**config.mk**
```make
export PLATFORM = asap7
export DESIGN_NAME = mem_island_init_ctrl
export DESIGN_NICKNAME = d
export VERILOG_FILES = /design/src/rtl/mem_island_init_ctrl.sv
export SDC_FILE = /design/constraint.sdc
export NUM_CORES = 1
export LEC_CHECK = 0
export ABC_AREA = 1
export ABC_CLOCK_PERIOD_IN_PS = 202
export BUFFER_PORTS_ARGS = -buffer_cell BUFx3_ASAP7_75t_R
export CAP_MARGIN = 20
export CELL_PAD_IN_SITES_DETAIL_PLACEMENT = 2
export CELL_PAD_IN_SITES_GLOBAL_PLACEMENT = 2
export CORE_ASPECT_RATIO = 0.8
export CORE_MARGIN = 3
export CORE_UTILIZATION = 26
export CORNER = BC
export CTS_BUF_LIST = BUFx16f_ASAP7_75t_R
export DETAILED_ROUTE_END_ITERATION = 10
export GPL_TIMING_DRIVEN = 0
export HOLD_SLACK_MARGIN = 6.0
export PLACE_DENSITY_LB_ADDON = 0.1
export SLEW_MARGIN = 25
export SYNTH_ARGS = -nofsm -noshare
export SYNTH_HDL_FRONTEND = slang
export SYNTH_SLANG_ARGS = --single-unit
```
**constraint.sdc**
```tcl
# times in ps, capacitances in fF
create_clock -name clk_i -period 202 [get_ports clk_i]
set_clock_uncertainty 10 [all_clocks]
set_input_delay 0 -clock clk_i [delete_from_list [all_inputs] [get_ports clk_i]]
set_output_delay 0 -clock clk_i [all_outputs]
set_load 2 [all_outputs]
```
**src/rtl/mem_island_init_ctrl.sv**
```systemverilog
// Region init/scrub sequencer driving one narrow memory-island request port.
// Define MEM_ISLAND_INIT_VERIFY_EN to add read-back verify (VERIFY/DRAIN, compare pipeline).
module mem_island_init_ctrl #(
  parameter int unsigned          AddrWidth   = 32,
  parameter int unsigned          DataWidth   = 32,
  parameter logic [AddrWidth-1:0] BaseAddr    = '0,
  parameter int unsigned          NumWords    = 1024,
  parameter int unsigned          ReadLatency = 1
) (
  input  logic                   clk_i,
  input  logic                   rst_ni,
  input  logic                   start_i,
  input  logic                   abort_i,
  input  logic                   mode_i,
  input  logic [DataWidth-1:0]   pattern_i,
  output logic                   busy_o,
  output logic                   done_o,
  output logic                   error_o,
  output logic [AddrWidth-1:0]   err_addr_o,
  output logic                   req_valid_o,
  input  logic                   req_ready_i,
  output logic [AddrWidth-1:0]   req_addr_o,
  output logic                   req_write_o,
  output logic [DataWidth-1:0]   req_data_o,
  output logic [DataWidth/8-1:0] req_strb_o,
  input  logic [DataWidth-1:0]   rsp_data_i
);
  localparam int unsigned IdxW    = $clog2(NumWords) + 1;
  localparam int unsigned ByteOff = $clog2(DataWidth / 8);

  typedef enum logic [2:0] {S_IDLE, S_WRITE, S_VERIFY, S_DRAIN, S_FINISH} state_e;

  state_e               state_q, state_d;
  logic [IdxW-1:0]      idx_q, idx_d;
  logic                 mode_q;
  logic [DataWidth-1:0] pattern_q;
  logic                 abort_q;
  logic                 issuing, hs, last, abort_now;
  logic [DataWidth-1:0] word_data;
  logic [AddrWidth-1:0] word_addr;

  assign issuing   = (state_q == S_WRITE) || (state_q == S_VERIFY);
  assign hs        = issuing && req_ready_i;
  assign last      = (idx_q == IdxW'(NumWords - 1));
  assign abort_now = abort_q || abort_i;
  assign word_addr = BaseAddr + (AddrWidth'(idx_q) << ByteOff);
  assign word_data = mode_q ? (pattern_q ^ DataWidth'(idx_q)) : pattern_q;

  // Payload is a pure function of idx and the latched run config, so it holds through stalls.
  assign req_valid_o = issuing;
  assign req_write_o = (state_q == S_WRITE);
  assign req_addr_o  = issuing ? word_addr : '0;
  assign req_data_o  = issuing ? word_data : '0;
  assign req_strb_o  = '1;
  assign busy_o      = issuing || (state_q == S_DRAIN);
  assign done_o      = (state_q == S_FINISH);

`ifdef MEM_ISLAND_INIT_VERIFY_EN
  logic [ReadLatency-1:0] pipe_valid;
  logic [DataWidth-1:0]   pipe_exp  [ReadLatency];
  logic [AddrWidth-1:0]   pipe_addr [ReadLatency];
  logic                   mismatch, drain_done;
  logic                   error_q;
  logic [AddrWidth-1:0]   err_addr_q;

  assign mismatch   = pipe_valid[ReadLatency-1] && (rsp_data_i != pipe_exp[ReadLatency-1]);
  // Leave DRAIN as the youngest entry reaches the tail; it is compared in that same cycle.
  assign drain_done = ((pipe_valid << 1) == '0);
  assign error_o    = error_q;
  assign err_addr_o = err_addr_q;

  always_ff @(posedge clk_i) begin
    if (!rst_ni) begin
      pipe_valid <= '0;
      error_q    <= 1'b0;
      err_addr_q <= '0;
    end else begin
      pipe_valid[0] <= hs && (state_q == S_VERIFY);
      for (int unsigned i = 1; i < ReadLatency; i++) pipe_valid[i] <= pipe_valid[i-1];
      if ((state_q == S_IDLE) && start_i) begin
        error_q    <= 1'b0;
        err_addr_q <= '0;
      end else if (mismatch && !error_q) begin
        error_q    <= 1'b1;
        err_addr_q <= pipe_addr[ReadLatency-1];
      end
    end
  end

  always_ff @(posedge clk_i) begin
    pipe_exp[0]  <= word_data;
    pipe_addr[0] <= word_addr;
    for (int unsigned i = 1; i < ReadLatency; i++) begin
      pipe_exp[i]  <= pipe_exp[i-1];
      pipe_addr[i] <= pipe_addr[i-1];
    end
  end
`else
  logic unused_rsp;
  assign unused_rsp = ^rsp_data_i ^ (ReadLatency == 0);
  assign error_o    = 1'b0;
  assign err_addr_o = '0;
`endif

  always_comb begin
    state_d = state_q;
    idx_d   = idx_q;
    case (state_q)
      S_IDLE: begin
        if (start_i) begin
          state_d = S_WRITE;
          idx_d   = '0;
        end
      end
      S_WRITE: begin
        if (hs) begin
          idx_d = idx_q + IdxW'(1);
          if (abort_now || last) idx_d = '0;
`ifdef MEM_ISLAND_INIT_VERIFY_EN
          if (abort_now)  state_d = S_DRAIN;
          else if (last)  state_d = S_VERIFY;
`else
          if (abort_now)  state_d = S_IDLE;
          else if (last)  state_d = S_FINISH;
`endif
        end
      end
`ifdef MEM_ISLAND_INIT_VERIFY_EN
      S_VERIFY: begin
        if (hs) begin
          idx_d = idx_q + IdxW'(1);
          if (abort_now || last) state_d = S_DRAIN;
        end
      end
      S_DRAIN: begin
        if (drain_done) state_d = abort_now ? S_IDLE : S_FINISH;
      end
`endif
      S_FINISH: state_d = S_IDLE;
      default:  state_d = S_IDLE;
    endcase
  end

  always_ff @(posedge clk_i) begin
    if (!rst_ni) begin
      state_q   <= S_IDLE;
      idx_q     <= '0;
      mode_q    <= 1'b0;
      pattern_q <= '0;
      abort_q   <= 1'b0;
    end else begin
      state_q <= state_d;
      idx_q   <= idx_d;
      if (state_q == S_IDLE) begin
        // A start with abort already asserted still performs its first handshake.
        if (start_i) begin
          mode_q    <= mode_i;
          pattern_q <= pattern_i;
          abort_q   <= abort_i;
        end
      end else if (abort_i) begin
        abort_q <= 1'b1;
      end
    end
  end
endmodule
```
**asap7_excerpts/config.mk**
```make
# Some lines of asap7/config.mk
# The design's config.mk overrides what is set with ?=.
export DONT_USE_CELLS          = *x1p*_ASAP7* *xp*_ASAP7*
export DONT_USE_CELLS          += SDF* ICG*
export PLACE_DENSITY ?= 0.60
export MIN_ROUTING_LAYER       ?= M2
export MIN_CLK_ROUTING_LAYER   ?= M4
export MAX_ROUTING_LAYER       ?= M7
```
**asap7_excerpts/tech.lef**
```lef
# Some lines of asap7/lef/asap7_tech_1x_201209.lef
LAYER M1
  TYPE ROUTING ;
  DIRECTION VERTICAL ;
  PITCH 0.036 ;
  WIDTH 0.018 ;
END M1
LAYER M2
  TYPE ROUTING ;
  DIRECTION HORIZONTAL ;
  WIDTH 0.018 ;
  PITCH 0.045 0.036 ;
END M2
LAYER M3
  TYPE ROUTING ;
  DIRECTION VERTICAL ;
  PITCH 0.036 ;
  WIDTH 0.018 ;
END M3
LAYER M4
  TYPE ROUTING ;
  DIRECTION HORIZONTAL ;
  PITCH 0.048 ;
  WIDTH 0.024 ;
END M4
LAYER M5
  TYPE ROUTING ;
  DIRECTION VERTICAL ;
  PITCH 0.048 ;
  WIDTH 0.024 ;
END M5
LAYER M6
  TYPE ROUTING ;
  DIRECTION HORIZONTAL ;
  PITCH 0.064 ;
  WIDTH 0.032 ;
END M6
LAYER M7
  TYPE ROUTING ;
  DIRECTION VERTICAL ;
  PITCH 0.064 ;
  WIDTH 0.032 ;
  TYPE ROUTING ;
  DIRECTION VERTICAL ;
END M7
# Some lines of asap7/lef/asap7sc7p5t_28_R_1x_220121a.lef
SITE asap7sc7p5t
  CLASS CORE ;
  SIZE 0.054 BY 0.270 ;
END asap7sc7p5t
```
**asap7_excerpts/setRC.tcl**
```tcl
# Some lines of asap7/setRC.tcl
# kohm/um and fF/um, for estimates until the routed wires are extracted.
set_layer_rc -layer M2 -resistance 4.62311E-02 -capacitance 1.84542E-01
set_layer_rc -layer M3 -resistance 3.63251E-02 -capacitance 1.53955E-01
set_layer_rc -layer M4 -resistance 2.03083E-02 -capacitance 1.89434E-01
set_layer_rc -layer M5 -resistance 1.93005E-02 -capacitance 1.71593E-01
set_layer_rc -layer M6 -resistance 1.18619E-02 -capacitance 1.76146E-01
set_layer_rc -layer M7 -resistance 1.25311E-02 -capacitance 1.47030E-01
set_wire_rc -signal -resistance 3.23151E-02 -capacitance 1.73323E-01
set_wire_rc -clock -resistance 5.13971E-02 -capacitance 1.44549E-01
```
**asap7_excerpts/cells.lib**
```liberty
/* An excerpt, not the whole library; the values are those that the flow read. Cells: for some kinds
   of gate, the type with the most total area after synthesis of run 1. Some cells of the worst
   setup path after layout of run 1 are included. Delay tables are given for some arcs of that path.
   Units and nominal conditions, the same in each file, are given once. Other cells, attributes and
   tables are omitted. */
/* asap7/lib/NLDM/asap7sc7p5t_INVBUF_RVT_FF_nldm_220122.lib.gz */
library (asap7sc7p5t_INVBUF_RVT_FF_nldm_211120) {
  delay_model : table_lookup;
  capacitive_load_unit (1,ff);
  leakage_power_unit : "1pW";
  time_unit : "1ps";
  voltage_unit : "1V";
  input_threshold_pct_fall : 50;
  input_threshold_pct_rise : 50;
  nom_temperature : 0;
  nom_voltage : 0.77;
  output_threshold_pct_fall : 50;
  output_threshold_pct_rise : 50;
  slew_lower_threshold_pct_fall : 10;
  slew_lower_threshold_pct_rise : 10;
  slew_upper_threshold_pct_fall : 90;
  slew_upper_threshold_pct_rise : 90;
  operating_conditions (PVT_0P77V_0C) {
    process : 1;
    temperature : 0;
    voltage : 0.77;
  }
  lu_table_template (delay_template_7x7_x1) {
    variable_1 : input_net_transition;
    variable_2 : total_output_net_capacitance;
  }
  cell (BUFx2_ASAP7_75t_R) {
    area : 0.0729;
    leakage_power () {
      value : 86.9786;
    }
    pin (Y) {
      direction : output;
      function : "A";
    }
    pin (A) {
      direction : input;
      capacitance : 0.577042;
    }
  }
  cell (BUFx3_ASAP7_75t_R) {
    area : 0.08748;
    pin (Y) {
      direction : output;
      function : "A";
      timing () {
        related_pin : "A";
        timing_sense : positive_unate;
        timing_type : combinational;
        cell_fall (delay_template_7x7_x1) {
          index_1 ("5, 10, 20, 40, 80, 160, 320");
          index_2 ("1.44, 2.88, 5.76, 11.52, 23.04, 46.08, 92.16");
          values ( \
            "12.1753, 13.7857, 16.5021, 21.2998, 30.376, 48.2728, 83.9723", \
            "13.7892, 15.4008, 18.1104, 22.91, 31.9999, 49.9048, 85.5989", \
            "16.8735, 18.4813, 21.196, 26.0084, 35.091, 52.977, 88.6855", \
            "21.4569, 23.1935, 26.0286, 30.9357, 40.0614, 57.9568, 93.6266", \
            "27.9178, 29.7985, 32.795, 37.8172, 47.0131, 64.9496, 100.498", \
            "36.7644, 38.8452, 42.1467, 47.4446, 56.6964, 74.5096, 110.114", \
            "49.6091, 51.953, 55.6697, 61.3955, 71.0156, 88.8578, 124.479" \
          );
        }
      }
    }
    pin (A) {
      direction : input;
      capacitance : 0.693513;
    }
  }
  cell (INVx3_ASAP7_75t_R) {
    area : 0.0729;
    pin (Y) {
      direction : output;
      function : "!A";
      timing () {
        related_pin : "A";
        timing_sense : negative_unate;
        timing_type : combinational;
        cell_fall (delay_template_7x7_x1) {
          index_1 ("5, 10, 20, 40, 80, 160, 320");
          index_2 ("1.44, 2.88, 5.76, 11.52, 23.04, 46.08, 92.16");
          values ( \
            "3.94595, 5.15738, 7.41293, 11.901, 20.8236, 38.685, 74.3975", \
            "4.88319, 6.47355, 8.99894, 13.435, 22.4194, 40.3153, 75.9561", \
            "6.05869, 8.23703, 11.5694, 16.7122, 25.6521, 43.4184, 79.0566", \
            "7.5174, 10.3766, 14.8628, 21.7159, 32.1808, 49.7489, 85.6011", \
            "9.16174, 12.9761, 18.9832, 28.1473, 41.9186, 62.8259, 98.5197", \
            "10.7417, 15.8353, 23.78, 36.1412, 54.7289, 82.2742, 124.39", \
            "11.5176, 18.3699, 29.0326, 45.4385, 70.5542, 107.662, 162.674" \
          );
        }
      }
    }
    pin (A) {
      direction : input;
      capacitance : 1.95945;
    }
  }
}
/* asap7/lib/NLDM/asap7sc7p5t_OA_RVT_FF_nldm_211120.lib.gz */
library (asap7sc7p5t_OA_RVT_FF_nldm_211120) {
  cell (OA211x2_ASAP7_75t_R) {
    area : 0.11664;
    leakage_power () {
      value : 109.87;
    }
    pin (Y) {
      direction : output;
      function : "(A1 * B * C) + (A2 * B * C)";
    }
    pin (A1) {
      direction : input;
      capacitance : 0.541166;
    }
    pin (A2) {
      direction : input;
      capacitance : 0.570419;
    }
    pin (B) {
      direction : input;
      capacitance : 0.437017;
    }
    pin (C) {
      direction : input;
      capacitance : 0.447261;
    }
  }
}
/* asap7/lib/NLDM/asap7sc7p5t_SIMPLE_RVT_FF_nldm_211120.lib.gz */
library (asap7sc7p5t_SIMPLE_RVT_FF_nldm_250407) {
  lu_table_template (delay_template_7x7) {
    variable_1 : input_net_transition;
    variable_2 : total_output_net_capacitance;
  }
  cell (NOR2x2_ASAP7_75t_R) {
    area : 0.1458;
    pin (Y) {
      direction : output;
      function : "(!A * !B)";
      timing () {
        related_pin : "B";
        timing_sense : negative_unate;
        timing_type : combinational;
        cell_rise (delay_template_7x7) {
          index_1 ("5, 10, 20, 40, 80, 160, 320");
          index_2 ("1.44, 2.88, 5.76, 11.52, 23.04, 46.08, 92.16");
          values ( \
            "6.09016, 8.06951, 11.8775, 19.3542, 34.1921, 63.8194, 123.039", \
            "7.48035, 9.57951, 13.4041, 20.9057, 35.7729, 65.4195, 124.63", \
            "9.25752, 12.0381, 16.54, 24.08, 38.9748, 68.6449, 127.871", \
            "11.6423, 15.2468, 21.14, 30.3126, 45.4381, 75.0007, 134.34", \
            "14.76, 19.5049, 27.2185, 39.2934, 57.8292, 88.1072, 147.358", \
            "18.9692, 25.131, 35.1373, 51.0353, 75.4672, 112.901, 173.518", \
            "24.5708, 32.5985, 45.5831, 66.4232, 98.5469, 147.987, 223.113" \
          );
        }
      }
    }
    pin (A) {
      direction : input;
      capacitance : 2.10831;
    }
    pin (B) {
      direction : input;
      capacitance : 2.22658;
    }
  }
}
/* asap7/lib/NLDM/asap7sc7p5t_SEQ_RVT_FF_nldm_220123.lib */
library (asap7sc7p5t_SEQ_RVT_FF_nldm_220123) {
  cell (DFFHQNx1_ASAP7_75t_R) {
    area : 0.2916;
    leakage_power () {
      value : 150.698;
    }
    pin (QN) {
      direction : output;
      function : "IQN";
    }
    pin (CLK) {
      direction : input;
      capacitance : 0.52201;
    }
    pin (D) {
      direction : input;
      capacitance : 0.62135;
    }
    ff (IQN,IQNN) {
      clocked_on : "CLK";
      next_state : "!D";
    }
  }
}
```
== After elaboration in Yosys (flattened, before gate mapping) ==
Index checks and enable logic that the tools add are counted.
Widths: inputs -> output; s select.

* Flip-flop bits (word level): 48
* Bits of input ports: 70
* Output and inout bits: 105
* Logic and storage cells: 42

* $add $sub $neg: 1
* Eq/ne operators: 8
* Multiplexer cells: 15
* Bitwise gates (word level): 1
* Reduce and logical (&&, ||, !) cells: 12

{| class="wikitable"
|+ Operator list
! operator !! count
|-
| $mux 32 || 2
|-
| $mux 11 || 3
|-
| $xor 32x11->32 || 1
|-
| $pmux 11 s2 || 1
|-
| $mux 13 || 1
|-
| $mux 3 || 4
|-
| $add 11x1->11 const B || 1
|-
| $eq 11x10->1 const B || 1
|-
| $eq 3x2->1 const B || 2
|-
| $pmux 3 s2 || 1
|-
| $reduce_and 3->1 || 2
|-
| $logic_or 1x1->1 || 4
|-
| $reduce_and 2->1 || 2
|-
| $reduce_bool 2->1 || 2
|-
| $eq 3x1->1 const B || 1
|-
| $eq 3x3->1 const B || 1
|-
| $logic_not 3->1 || 1
|-
| $mux 1 || 3
|-
| $ne 3x1->1 const B || 1
|-
| $ne 2x1->1 const B || 1
|-
| $ne 2x2->1 const B || 1
|-
| $logic_and 1x1->1 || 1
|}

== Longest topological paths before layout ==
Gate-level depths: netlist of run 1.

* Depth in word-level cells: 5
* Gate-level depth with buffers: 9
* Gate-level depth less buffers: 8

== Least setup slack after synthesis of run 1 ==
No wires, ideal clock.

* Path kind: register to register
* From: reg state_q[0]
* To: reg idx_q[3]
* Setup time: 12.7 ps
* Data arrival time: 168.3 ps
* Setup slack: 11.0 ps
* Stages on the path, launching flop included: 7
* Path buffers: 0
* Period minus slack after synthesis: 191.0 ps
* Cell sequence: DFFHQNx1 > INVx3 > NAND3x2 > NAND2x2 > INVx2 > OAI21x1 > NOR2x1

* Longest elaborated chain between the ends: 5
* Elaborated cells on any way between the ends: 10
* Those cells by class: eq/ne: 4; mux: 1; reduce/logical: 5

{| class="wikitable"
|+ RTL lines
! item !! RTL line !! text
|-
| start: declaration || 33 || <nowiki>state_e state_q, state_d;</nowiki>
|-
| start signal: assignment || 152 || <nowiki>state_q <= state_d;</nowiki>
|-
| $eq 3x1->1 / $eq 3x2->1 (equally long branches) || 42, 108 ||
|-
| $logic_or 1x1->1 || 42 || <nowiki>assign issuing = (state_q == S_WRITE) || (state_q == S_VERIFY);</nowiki>
|-
| $logic_and 1x1->1 || 43 || <nowiki>assign hs = issuing && req_ready_i;</nowiki>
|-
| $ne 2x1->1 (no source line) || -- ||
|-
| $reduce_and 3->1 (no source line) || -- ||
|-
| end signal: assignment || 153 || <nowiki>idx_q <= idx_d;</nowiki>
|-
| end: declaration || 34 || <nowiki>logic [IdxW-1:0] idx_q, idx_d;</nowiki>
|}

Parallel ways exist; a longest one is shown, timed or not.
A chain may end at the register's enable or synchronous reset.

== Worst setup path after layout of run 1 ==
* From: reg state_q[0]
* To: out req_data_o[17]

* Longest elaborated chain between the ends: 3
* Elaborated cells on any way between the ends: 4
* Those cells by class: eq/ne: 2; mux: 1; reduce/logical: 1

{| class="wikitable"
|+ RTL lines
! item !! RTL line !! text
|-
| $eq 3x1->1 / $eq 3x2->1 (equally long branches) || 42 ||
|-
| $logic_or 1x1->1 (*) || 42 ||
|-
| $mux 32 (*) || 53 || <nowiki>assign req_data_o = issuing ? word_data : '0;</nowiki>
|-
| end: declaration || 24 || <nowiki>output logic [DataWidth-1:0] req_data_o,</nowiki>
|}

Every way passes the cells marked *; elsewhere a longest branch is shown, timed or not.

== The excerpt's cells in the synthesized netlist of run 1 ==
{| class="wikitable"
|+ Instances and area
! cell !! count !! area (µm²)
|-
| DFFHQNx1 || 47 || 13.705
|-
| BUFx2 || 78 || 5.686
|-
| OA211x2 || 33 || 3.849
|-
| NOR2x2 || 3 || 0.437
|-
| INVx3 || 1 || 0.073
|-
| types not in the excerpt (21) || 175 || 16.505
|-
| total || 337 || 40.255
|}

== Worst setup path after layout of run 1, arc by arc ==
Extracted parasitics: loads include the wires, and delays are computed at the effective capacitance, not at the whole load.

* Path kind: register to output
* Clock arrival at the launching flip-flop: 31.5 ps

{| class="wikitable"
|+ Arcs
! cell !! arc !! edges !! input wire delay (ps) !! input slew (ps) !! load capacitance (fF) !! cell delay (ps) !! arrival at the output (ps)
|-
| DFFHQNx2 || CLK to QN || rise to fall || 0.0 || 8.6 || 7.86 || 54.8 || 86.4
|-
| NOR2x2 || B to Y || fall to rise || 0.6 || 35.5 || 7.15 || 22.0 || 109.0
|-
| INVx3 || A to Y || rise to fall || 0.4 || 30.9 || 9.62 || 16.4 || 125.8
|-
| BUFx3 || A to Y || fall to fall || 1.0 || 25.5 || 12.75 || 27.1 || 153.8
|-
| NOR2x1 || B to Y || fall to rise || 1.9 || 27.1 || 1.07 || 11.4 || 167.1
|-
| BUFx3 || A to Y || rise to rise || 0.1 || 14.5 || 2.50 || 15.4 || 182.7
|}

* Data arrival time: 183.0 ps
* Data required time: 192.0 ps
* Setup slack: 9.0 ps

==> metrics.md, run 1 <==
| Metric | Value |
|---|---|
| Area of the mapped netlist | `40.3 um2` |
| Area grow syn2layout | `55.6%` |
| Port Buffers | `83` |
| Syn. warnings | `1` |
| Critical Path AT | `183 ps` |
| Drt pass-1 iters | `4` |
| Final period utilization | `0.955` |
| Measured slew at the worst slew-check pin | `50.9 ps` |
| RSZ-0062 raised after global routing | `false` |
| Share of layout cells above drive strength 1 | `0.561` |
| Final Hold Vio Count | `0` |
| Slowest CP cell | `DFFHQNx2` |
| Final Net Count | `665` |
| I/O pins | `175` |
| Routability Congestion | `0.520` |
| Wire length per cell | `2.23 um` |
| Pin count of the biggest net entering global routing | `14` |
| M3 wire len | `685 um` |
| Die extent in y | `17.1 um` |
| Clock buffer depth | `2` |
| Row cnt | `40` |
| M4 WL post-DR | `197 um` |
| DR DRC count | `0` |
| Mapped Cells | `337` |
| Slowest stage delay, CP | `55 ps` |
| Cell Chain, Critical Path | `NOR2x2 > INVx3 > BUFx3 > NOR2x1 > BUFx3` |
| Status | `finished clean` |
| Static leakage | `39.6 nW` |
| Fin. max-slew vios | `0` |
| Endpoint type of the worst setup path | `primary output` |
| Pwr per Cell Area | `17800 mW/mm2` |
| Total congestion overflow | `0` |
| CTS clk-pin slew, worst paths | `9 ps` |
| Count of final setup violators | `0` |
| Global-route wire length before repair | `2.22 mm` |
| Top delay family on crit path | `buffers and inverters` |
| DRT antenna net count | `0` |
| Placed wire-length estimate | `1.15 mm` |
| Design Power | `1.12 mW` |
| CP startpoint kind | `register` |
| Setup WS pre-CTS | `-9.22 ps` |
| CP dominant cell by count | `BUFx3` |
| Buf/Inv on CP | `3` |
| Max_slew headroom | `0.841` |
| Worst hold path type | `in -> reg` |
| Non-filler instance count after layout | `674` |
| Fin Hold WS | `9.29 ps` |
| Unique masters post-synth | `26` |
| Max FO, Critical Path | `10` |
| Final setup TNS | `0 ps` |
| Placed insts | `556` |
| Root buffer cell | `BUFx16f` |
| Final WL | `1.50 mm` |
| Total number of vias | `3647` |
| Die Wd | `19.9 um` |
| Synthesized area per cell | `0.119 um2` |
| Max Freq | `5.18 GHz` |
| CP Data Required Time | `192 ps` |
| Vias/cell | `5.41` |
| Die area | `341 um2` |
| GRT Util Overall | `0.0525` |
| Total CTS buffers | `5` |
| Wl on M2 | `519 um` |
| DRT iter0 DRCs | `49` |
| TritonCTS clock tree | `built` |
| # H-tree levels | `2` |
| Crit path kind | `reg -> out` |
| Tmin final | `193 ps` |
| Worst-Skew Late Latency | `32 ps` |
| Register area share after synthesis | `0.340` |
| Yosys reg bits | `47` |
| Worst vdd ir | `0.00614 V` |
| Core ar. | `150 um2` |
| N_diodes | `0` |
| Maximum capacitance violations | `0` |
| Initial Utilization | `0.269` |
| CTS Sinks | `47` |
| Vias in the first global route | `3952` |
| Worst setup margin | `9.01 ps` |
==> synthesized netlist by cell type <==
cell,instances,area share
BUFx4f,1,0.0029
BUFx6f,1,0.0036
AO21x1,4,0.0087
TIELOx1,1,0.0011
NOR2x2,3,0.011
NAND3x2,2,0.014
AOI211x1,1,0.0043
XOR2x2,4,0.016
OR3x1,11,0.024
NAND2x2,2,0.0072
INVx1,15,0.016
AND2x2,2,0.0043
AOI21x1,5,0.014
INVx3,1,0.0018
TIEHIx1,1,0.0011
NAND3x1,2,0.0080
BUFx2,78,0.14
AND3x1,19,0.041
XNOR2x2,2,0.0080
NAND2x1,41,0.089
AO22x1,1,0.0033
INVx2,1,0.0014
OA211x2,33,0.096
DFFHQNx1,47,0.34
OAI21x1,17,0.049
NOR2x1,42,0.091
==> kinds of logic after synthesis <==
group           Yosys count  synth area share
compound gates           61             0.176
xor+xnor                  6            0.0239
buf+inv                  97             0.167
flops                    47             0.340
other cells               2           0.00217
simple gates            124             0.290
==> power by group <==
part / switching [mW] / total [mW] / leakage, nW / internal (mW)
registers: 0.0260 / 0.412 / 7.64 / 0.386
logic: 0.138 / 0.293 / 30.0 / 0.155
clock network: 0.141 / 0.411 / 1.96 / 0.270
==> final cells by class <==
cell class	instances	area [um2]
tie	58	2.54
clock buffer	6	1.92
multi-input combinational	191	19.7
buffer	80	6.02
fill	1060	87.3
sequential	47	13.7
inverter	17	0.816
tap	80	2.33
timing repair buffer	195	15.5
==> state kept, by name, summed over array words and instances (netlist names) <==
name and cells:
abort_q 1, idx_q 11, mode_q 1, pattern_q 32
state_q 2
==> metrics by stage <==
stage          utilization  cell area (um2)
4_1_cts              0.417             62.5
3_3_place_gp         0.349             52.3
5_1_grt              0.418             62.6
3_5_place_dp         0.349             52.3
2_1_floorplan            -             42.7
6_report             0.418             62.6
==> worst paths after layout <==
path	start	endpoint	slack (ps)	cells after the start
worst max-delay path	state_q[0]$_SDFFE_PN0P_	req_data_o[17]	9	5
worst min register to register	idx_q[2]$_SDFFE_PN0P_	idx_q[3]$_SDFFE_PN0P_	47	3
worst max register to register	state_q[0]$_SDFFE_PN0P_	idx_q[10]$_SDFFE_PN0P_	11	7
worst min-delay path	abort_i	abort_q$_SDFFE_PN0P_	9	6
==> per-layer routing <==
layer  GRT usage  share of wire  vias to the layer above
M5        0.0207          0.068                        0
M4        0.0379           0.13                       85
M2        0.0939           0.35                     1865
M1             -              -                     1495
M3         0.104           0.46                      202
M6             0              0                        0
M7             0              0                        -
==> layout by cell type (no fill, tap or decap) <==
| cell type | synthesis | routed |
|---|---|---|
| NOR2x1 | 42 | 42 |
| OA211x2 | 33 | 33 |
| AND2x2 | 2 | 2 |
| AOI21x1 | 5 | 5 |
| TIELOx1 | 1 | 54 |
| AND3x1 | 19 | 19 |
| BUFx3 | 0 | 88 |
| INVx3 | 1 | 2 |
| NAND3x2 | 2 | 2 |
| INVx1 | 15 | 14 |
| NAND2x1 | 41 | 41 |
| AO21x1 | 4 | 4 |
| NAND3x1 | 2 | 2 |
| DFFHQNx2 | 0 | 1 |
| NOR2x2 | 3 | 3 |
| XOR2x2 | 4 | 4 |
| DFFHQNx1 | 47 | 46 |
| OR3x1 | 11 | 11 |
| NAND2x2 | 2 | 2 |
| AOI211x1 | 1 | 1 |
| BUFx2 | 78 | 183 |
| TIEHIx1 | 1 | 4 |
| BUFx16f | 0 | 6 |
| BUFx4f | 1 | 2 |
| OAI21x1 | 17 | 17 |
| AO22x1 | 1 | 1 |
| INVx2 | 1 | 1 |
| BUFx6f | 1 | 2 |
| XNOR2x2 | 2 | 2 |
==> worst register-to-register path, stage by stage, from the launching register on <==
cell and delay, ps:
DFFHQNx2 54, INVx3 20, NAND3x2 21, NAND2x2 16, NAND2x1 20, INVx1 10, NAND2x1 12, AND3x1 20
==> repair_timing <==
action                     CTS  global route
setup buffers                3             1
hold endpoints to repair    47             0
hold buffers               108             0
resized for setup            5             2
setup endpoints to repair   36            33
pin swaps                    1             1
Power figures use the tool's default switching activity.
==> run 2: changes to the inputs <==
MAX_ROUTING_LAYER = M5   (was not set)
==> run 2 against run 1 <==
Compared with the run above: critical path depth is the same; hold slack lost 0.44 ps; sequential share of layout area is essentially flat; clock power is essentially flat; via count grew 0.22%; clock-buffer cell count is the same; routed wire length grew 0.13%; sequential cell count is the same; critical endpoint is now req_data_o[29]; largest power group unchanged.
==> metrics.md, run 2 (same netlist as run 1, synthesis figures left out) <==
| Metric | Value |
|---|---|
| Switching share of total power | `0.272 (-0.000559)` |
| DRT antenna net count | `0 (unchanged)` |
| Max Freq | `5.16 GHz (-0.43%)` |
| I/O pins | `175 (unchanged)` |
| Pin count of the biggest net entering global routing | `14 (unchanged)` |
| Fin. max-slew vios | `0 (unchanged)` |
| # H-tree levels | `2 (unchanged)` |
| DRT iter0 DRCs | `59 (+20%)` |
| Maximum capacitance violations | `0 (unchanged)` |
| Root buffer cell | `BUFx16f` |
| Routability Congestion | `0.548 (+5.5%)` |
| Clock buffer depth | `2 (unchanged)` |
| Die Wd | `19.9 um (unchanged)` |
| Row cnt | `40 (unchanged)` |
| FF-to-FF setup slack | `9 ps (-2 ps)` |
| Die area | `341 um2 (unchanged)` |
| M2 Usage GRT | `0.0990 (+0.00503)` |
| Die extent in y | `17.1 um (unchanged)` |
| Worst hold stages | `6 (unchanged)` |
| Final setup TNS | `0 ps (unchanged)` |
| Worst vdd ir | `0.00608 V (-0.96%)` |
| Initial Utilization | `0.269 (unchanged)` |
| TritonCTS clock tree | `built` |
| CP dominant cell by count | `BUFx3` |
| Total CTS buffers | `5 (unchanged)` |
| Endpoint type of the worst setup path | `primary output` |
| Non-filler instance count after layout | `674 (unchanged)` |
| Status | `finished clean` |
| GR peak layer | `M3` |
| Area grow syn2layout | `55.6% (about the same)` |
| Most common cell after layout, fill and taps aside | `BUFx2` |
| Critical Path AT | `184 ps (about the same)` |
| CTS clk-pin slew, worst paths | `9 ps (about the same)` |
| Measured slew at the worst slew-check pin | `50.8 ps (-0.130 ps)` |
| Slowest stage delay, CP | `54 ps (about the same)` |
| Total number of vias | `3655 (+0.22%)` |
| Vias/cell | `5.42 (+0.22%)` |
| Port Buffers | `83 (unchanged)` |
| Tmin final | `194 ps (+0.830 ps)` |
| Static leakage | `39.7 nW (about the same)` |
| Reg-to-reg endpoint | `idx_q[2]$_SDFFE_PN0P_` |
| Grt M4 use | `0.0326 (-0.00528)` |
| Hold Crit Start | `abort_i` |
| Most frequent cells in the layout | `BUFx2, BUFx3, TIELOx1` |
| Placed wire-length estimate | `1.15 mm (unchanged)` |
| Max_slew headroom | `0.841 (about the same)` |
| Count of final setup violators | `0 (unchanged)` |
| Switch Pwr | `0.304 mW (-0.24%)` |
| Setup WS pre-CTS | `-9.30 ps (-0.0785 ps)` |
| Final period utilization | `0.960 (+0.00411)` |
| R2R depth | `7 (unchanged)` |
| Final Hold Vio Count | `0 (unchanged)` |
| N_diodes | `0 (unchanged)` |
| Final WL | `1.51 mm (+0.13%)` |
| GR Layer Usage M3 | `0.108 (+0.00369)` |
| Wire length per cell | `2.23 um (+0.13%)` |
| Largest register FFs | `32 (unchanged)` |
| Share of layout cells above drive strength 1 | `0.561 (unchanged)` |
| Fillers | `1062 (+0.19%)` |
| Slowest CP cell | `DFFHQNx2` |
| Layout Cell Area excl Fill | `62.7 um2 (about the same)` |
| CP startpoint kind | `register` |
| Cell Chain, Critical Path | `NOR2x2 > INVx3 > BUFx3 > NOR2x1 > BUFx3` |
| Clk pwr share | `0.367 (about the same)` |
| R2R Path Start | `state_q[0]$_SDFFE_PN0P_` |
| CP Data Required Time | `192 ps (about the same)` |
| Crit path kind | `reg -> out` |
| DR DRC count | `0 (unchanged)` |
| Top Registers | `pattern_q x32, idx_q x11, state_q x2` |
| Reg power frac | `0.369 (about the same)` |
| Worst hold path type | `in -> reg` |
| Final Net Count | `665 (unchanged)` |
| Post-DP Area | `52.3 um2 (unchanged)` |
| Pwr per Cell Area | `17800 mW/mm2 (about the same)` |
| Vias in the first global route | `3899 (-1.3%)` |
| Worst setup margin | `8.18 ps (-0.830 ps)` |
| Global-route wire length before repair | `2.23 mm (about the same)` |
| Hold Path End | `abort_q$_SDFFE_PN0P_` |
| Core ar. | `150 um2 (unchanged)` |
| CTS Sinks | `47 (unchanged)` |
| Worst-Skew Late Latency | `32 ps (about the same)` |
| Combinational power share | `0.264 (about the same)` |
| Drt pass-1 iters | `3 (-1)` |
| GRT Util Overall | `0.0683 (+0.0158)` |
| Cell internal pwr | `0.812 mW (about the same)` |
| Placed insts | `556 (unchanged)` |
| Total congestion overflow | `0 (unchanged)` |
| Top reg by flops | `pattern_q` |
| Max FO, Critical Path | `10 (unchanged)` |
run 2: changes by cell type in the layout (fill, tap and decap cells not counted):
cell	before	now
BUFx6f	2	3
BUFx4f	2	1
run 2: worst max-delay path by stage:
stage	start	end	slack, ps	cells after the start
finish	state_q[0]$_SDFFE_PN0P_	req_data_o[29]	8	5
global route	state_q[0]$_SDFFE_PN0P_	req_data_o[29]	-2	5
CTS	state_q[0]$_SDFFE_PN0P_	req_data_o[29]	3	5
detailed placement	state_q[0]$_SDFFE_PN0P_	idx_q[5]$_SDFFE_PN0P_	-9	6
global placement	state_q[0]$_SDFFE_PN0P_	idx_q[5]$_SDFFE_PN0P_	-9	6
floorplan	state_q[0]$_SDFFE_PN0P_	idx_q[3]$_SDFFE_PN0P_	11	6
run 2: through the flow:
stage / utilization / total power [mW] / hold slack [ps]
2_1_floorplan: - / 0.593 / -0.355
3_3_place_gp: 0.349 / 0.651 / 11.7
3_5_place_dp: 0.349 / 0.653 / 11.8
4_1_cts: 0.417 / 1.12 / 7.18
5_1_grt: 0.418 / 1.15 / 9.17
6_report: 0.418 / 1.12 / 8.85
run 2: power groups by stage:
stage | clock network (mW) | logic, mW | registers [mW]
floorplan | 0 | 0.175 | 0.418
global placement | 0 | 0.232 | 0.420
detailed placement | 0 | 0.233 | 0.420
CTS | 0.414 | 0.289 | 0.412
global route | 0.423 | 0.312 | 0.413
finish | 0.409 | 0.294 | 0.412
run 2: area by class of cell:
class | instances | area, um2 | share of cell area
buffer | 80 | 5.99 | 0.0956
tie | 58 | 2.54 | 0.0405
multi-input combinational | 191 | 19.7 | 0.315
tap | 80 | 2.33 | 0.0372
clock buffer | 6 | 1.92 | 0.0307
timing repair buffer | 195 | 15.6 | 0.249
inverter | 17 | 0.816 | 0.0130
sequential | 47 | 13.7 | 0.219
run 2: repair_timing:
action                                  in CTS  in global routing
hold endpoints to repair                    47                  0
gates resized for setup                      5                  1
hold buffers                               108                  0
endpoints found under the setup margin      37                 36
pin swaps                                    1                  1
setup buffers                                3                  1
run 2: worst max-delay path, delay by kind of cell (launching register included):
| kind | cells | cell delay, ps |
|---|---|---|
| buf+inv | 3 | 59 |
| flops | 1 | 54 |
| simple gates | 2 | 31 |
run 2: routing by layer:
metal / up-vias / routed length, um
M6: 0 / 0
M2: 1862 / 548
M4: 89 / 172
M3: 209 / 703
M1: 1495 / -
M7: - / 0
M5: 0 / 81
==> run 3: changes to the inputs <==
PLACE_DENSITY = 0.82   (was not set)
PLACE_DENSITY_LB_ADDON = not set   (was 0.1)
SLEW_MARGIN = not set   (was 25)
==> run 3 against run 2 <==
Compared with the run above: setup slack got worse by 1.4 ps; global-route usage rose by 0.36 points; final cell count rose by 0.15%; hold slack got worse by 2.1 ps; routed wire length rose by 5.4%; sequential cell count did not move; critical path depth did not move.
==> metrics.md, run 3 (same netlist as run 1, synthesis figures left out) <==
| Metric | Value |
|---|---|
| Status | `finished clean` |
| Global-route wire length before repair | `2.31 mm (+4.0%)` |
| Die Wd | `19.9 um (unchanged)` |
| CP dominant cell by count | `BUFx3` |
| Critical Path AT | `185 ps (about the same)` |
| CP startpoint kind | `register` |
| Cell internal pwr | `0.774 mW (-4.6%)` |
| Static leakage | `39.4 nW (-0.77%)` |
| Wire length per cell | `2.35 um (+5.3%)` |
| Largest register FFs | `32 (unchanged)` |
| Hold Crit Start | `rst_ni` |
| Total congestion overflow | `0 (unchanged)` |
| Crit path kind | `reg -> out` |
| Worst-Skew Late Latency | `33 ps (about the same)` |
| Buf/Inv on CP | `3 (unchanged)` |
| Top Registers | `pattern_q x32, idx_q x11, state_q x2` |
| DRT antenna net count | `0 (unchanged)` |
| Maximum capacitance violations | `0 (unchanged)` |
| Max Freq | `5.12 GHz (-0.71%)` |
| Share of layout cells above drive strength 1 | `0.561 (+0.000738)` |
| Fin. max-slew vios | `0 (unchanged)` |
| RSZ-0062 raised after global routing | `false` |
| Crit path capture | `req_data_o[13]` |
| Top delay family on crit path | `buffers and inverters` |
| Tmin final | `195 ps (+1.38 ps)` |
| Die extent in y | `17.1 um (unchanged)` |
| Count of final setup violators | `0 (unchanged)` |
| Port Buffers | `83 (unchanged)` |
| Most common cell after layout, fill and taps aside | `BUFx2` |
| Combinational power share | `0.267 (+0.003)` |
| Cell Chain, Critical Path | `NOR2x2 > INVx3 > BUFx3 > NOR2x1 > BUFx3` |
| Worst setup margin | `6.80 ps (-1.38 ps)` |
| N_diodes | `0 (unchanged)` |
| Clock buffer depth | `2 (unchanged)` |
| Final WL | `1.59 mm (+5.4%)` |
| Max FO, Critical Path | `10 (unchanged)` |
| Pin count of the biggest net entering global routing | `16 (+2)` |
| TritonCTS clock tree | `built` |
| DR DRC count | `0 (unchanged)` |
| Switching share of total power | `0.294 (+0.0215)` |
| Final Hold Vio Count | `0 (unchanged)` |
| Worst hold path type | `in -> reg` |
| Final period utilization | `0.966 (+0.00683)` |
| Reg power frac | `0.376 (+0.007)` |
| Switch Pwr | `0.322 mW (+6.0%)` |
| Vias in the first global route | `3938 (+1.0%)` |
| WP depth | `5 (unchanged)` |
| Root buffer cell | `BUFx16f` |
| Clk pwr share | `0.357 (-0.010)` |
| # H-tree levels | `2 (unchanged)` |
| Max_slew headroom | `0.841 (about the same)` |
| CTS Sinks | `47 (unchanged)` |
| Slowest stage delay, CP | `54 ps (about the same)` |
| Row cnt | `40 (unchanged)` |
| Most frequent cells in the layout | `BUFx2, BUFx3, TIELOx1` |
| I/O pins | `175 (unchanged)` |
| Worst vdd ir | `0.00541 V (-11%)` |
| FF-to-FF setup slack | `9 ps (about the same)` |
| Area grow syn2layout | `55.1%` |
| Measured slew at the worst slew-check pin | `50.8 ps (-0.0328 ps)` |
| Slowest CP cell | `DFFHQNx2` |
| Pwr per Cell Area | `17600 mW/mm2 (-1.4%)` |
| Routability Congestion | `0.553 (+0.91%)` |
| Vias/cell | `5.58 (+2.9%)` |
| Core ar. | `150 um2 (unchanged)` |
| Endpoint type of the worst setup path | `primary output` |
| Final setup TNS | `0 ps (unchanged)` |
| DRT iter0 DRCs | `19 (-68%)` |
| Total number of vias | `3768 (+3.1%)` |
| Initial Utilization | `0.269 (unchanged)` |
| CP Data Required Time | `192 ps (about the same)` |
| R2R depth | `7 (unchanged)` |
| Drt pass-1 iters | `4 (+1)` |
| Placed wire-length estimate | `1.17 mm (+1.7%)` |
| Critical path launch point | `state_q[0]$_SDFFE_PN0P_` |
| Final Net Count | `664 (-0.15%)` |
| GRT Util Overall | `0.0719 (+0.00362)` |
| CTS clk-pin slew, worst paths | `10 ps (about the same)` |
| Total CTS buffers | `5 (unchanged)` |
| Reg-to-reg endpoint | `idx_q[7]$_SDFFE_PN0P_` |
| Setup WS pre-CTS | `-8.22 ps (+1.07 ps)` |
| R2R Path Start | `state_q[0]$_SDFFE_PN0P_` |
| Die area | `341 um2 (unchanged)` |
| Top reg by flops | `pattern_q` |
run 3: cell types whose count changed in the layout (fill, tap and decap cells not counted), sizes merged:
cell	previous run	this run
INV	17	20
BUF	281	279
run 3: layout make-up:
class | count | area (um2)
fill | 1065 | 87.5
timing repair buffer | 194 | 15.5
clock buffer | 5 | 1.60
sequential | 47 | 13.7
inverter | 17 | 0.816
tie | 58 | 2.54
multi-input combinational | 191 | 19.7
clock inverter | 3 | 0.248
buffer | 80 | 5.99
tap | 80 | 2.33
run 3: metrics by stage:
stage	total power [mW]	util	std cells	cell area (um2)	hold slack, ps
6_report	1.10	0.417	675	62.4	6.79
5_1_grt	1.13	0.417	675	62.4	7.55
4_1_cts	1.09	0.416	674	62.3	6.14
3_5_place_dp	0.654	0.349	556	52.3	11.8
3_3_place_gp	0.651	0.349	556	52.3	11.7
2_1_floorplan	0.593	-	393	42.7	-0.355
run 3: worst min-delay path by stage:
stage,cells past startpoint,end,slack (ps)
3_5_place_dp,2,pattern_q[14]$_SDFFE_PN0P_,12
2_1_floorplan,2,abort_q$_SDFFE_PN0P_,-0.4
6_report,5,idx_q[8]$_SDFFE_PN0P_,7
3_3_place_gp,2,pattern_q[14]$_SDFFE_PN0P_,12
5_1_grt,5,idx_q[8]$_SDFFE_PN0P_,8
4_1_cts,5,idx_q[8]$_SDFFE_PN0P_,6
run 3: power groups by stage:
stage	Combinational [mW]	Clock (mW)	Sequential, mW
floorplan	0.175	0	0.418
global placement	0.231	0	0.420
detailed placement	0.233	0	0.420
CTS	0.288	0.394	0.412
global route	0.310	0.408	0.413
finish	0.293	0.391	0.412
run 3: repair_timing:
action | CTS | global route
pin swaps | 1 | 1
endpoints found under the setup margin | 29 | 30
setup buffers | 2 | 1
gates resized for setup | 5 | 1
gates cloned | 0 | 0
hold buffers | 108 | 0
endpoints found under the hold margin | 47 | 0
run 3: metal layers:
layer  track usage  vias to the layer above  wire (um)
M7               -                        -          0
M6               -                        0          0
M5          0.0177                        0         94
M4          0.0358                       90        173
M3           0.118                      213        780
M2          0.0975                     1970        538
M1               -                     1495          -
run 3: worst min-delay path: stages:
cell and delay [ps]:
BUFx2 11, BUFx2 19, OAI21x1 9, BUFx3 14, NOR2x1 6
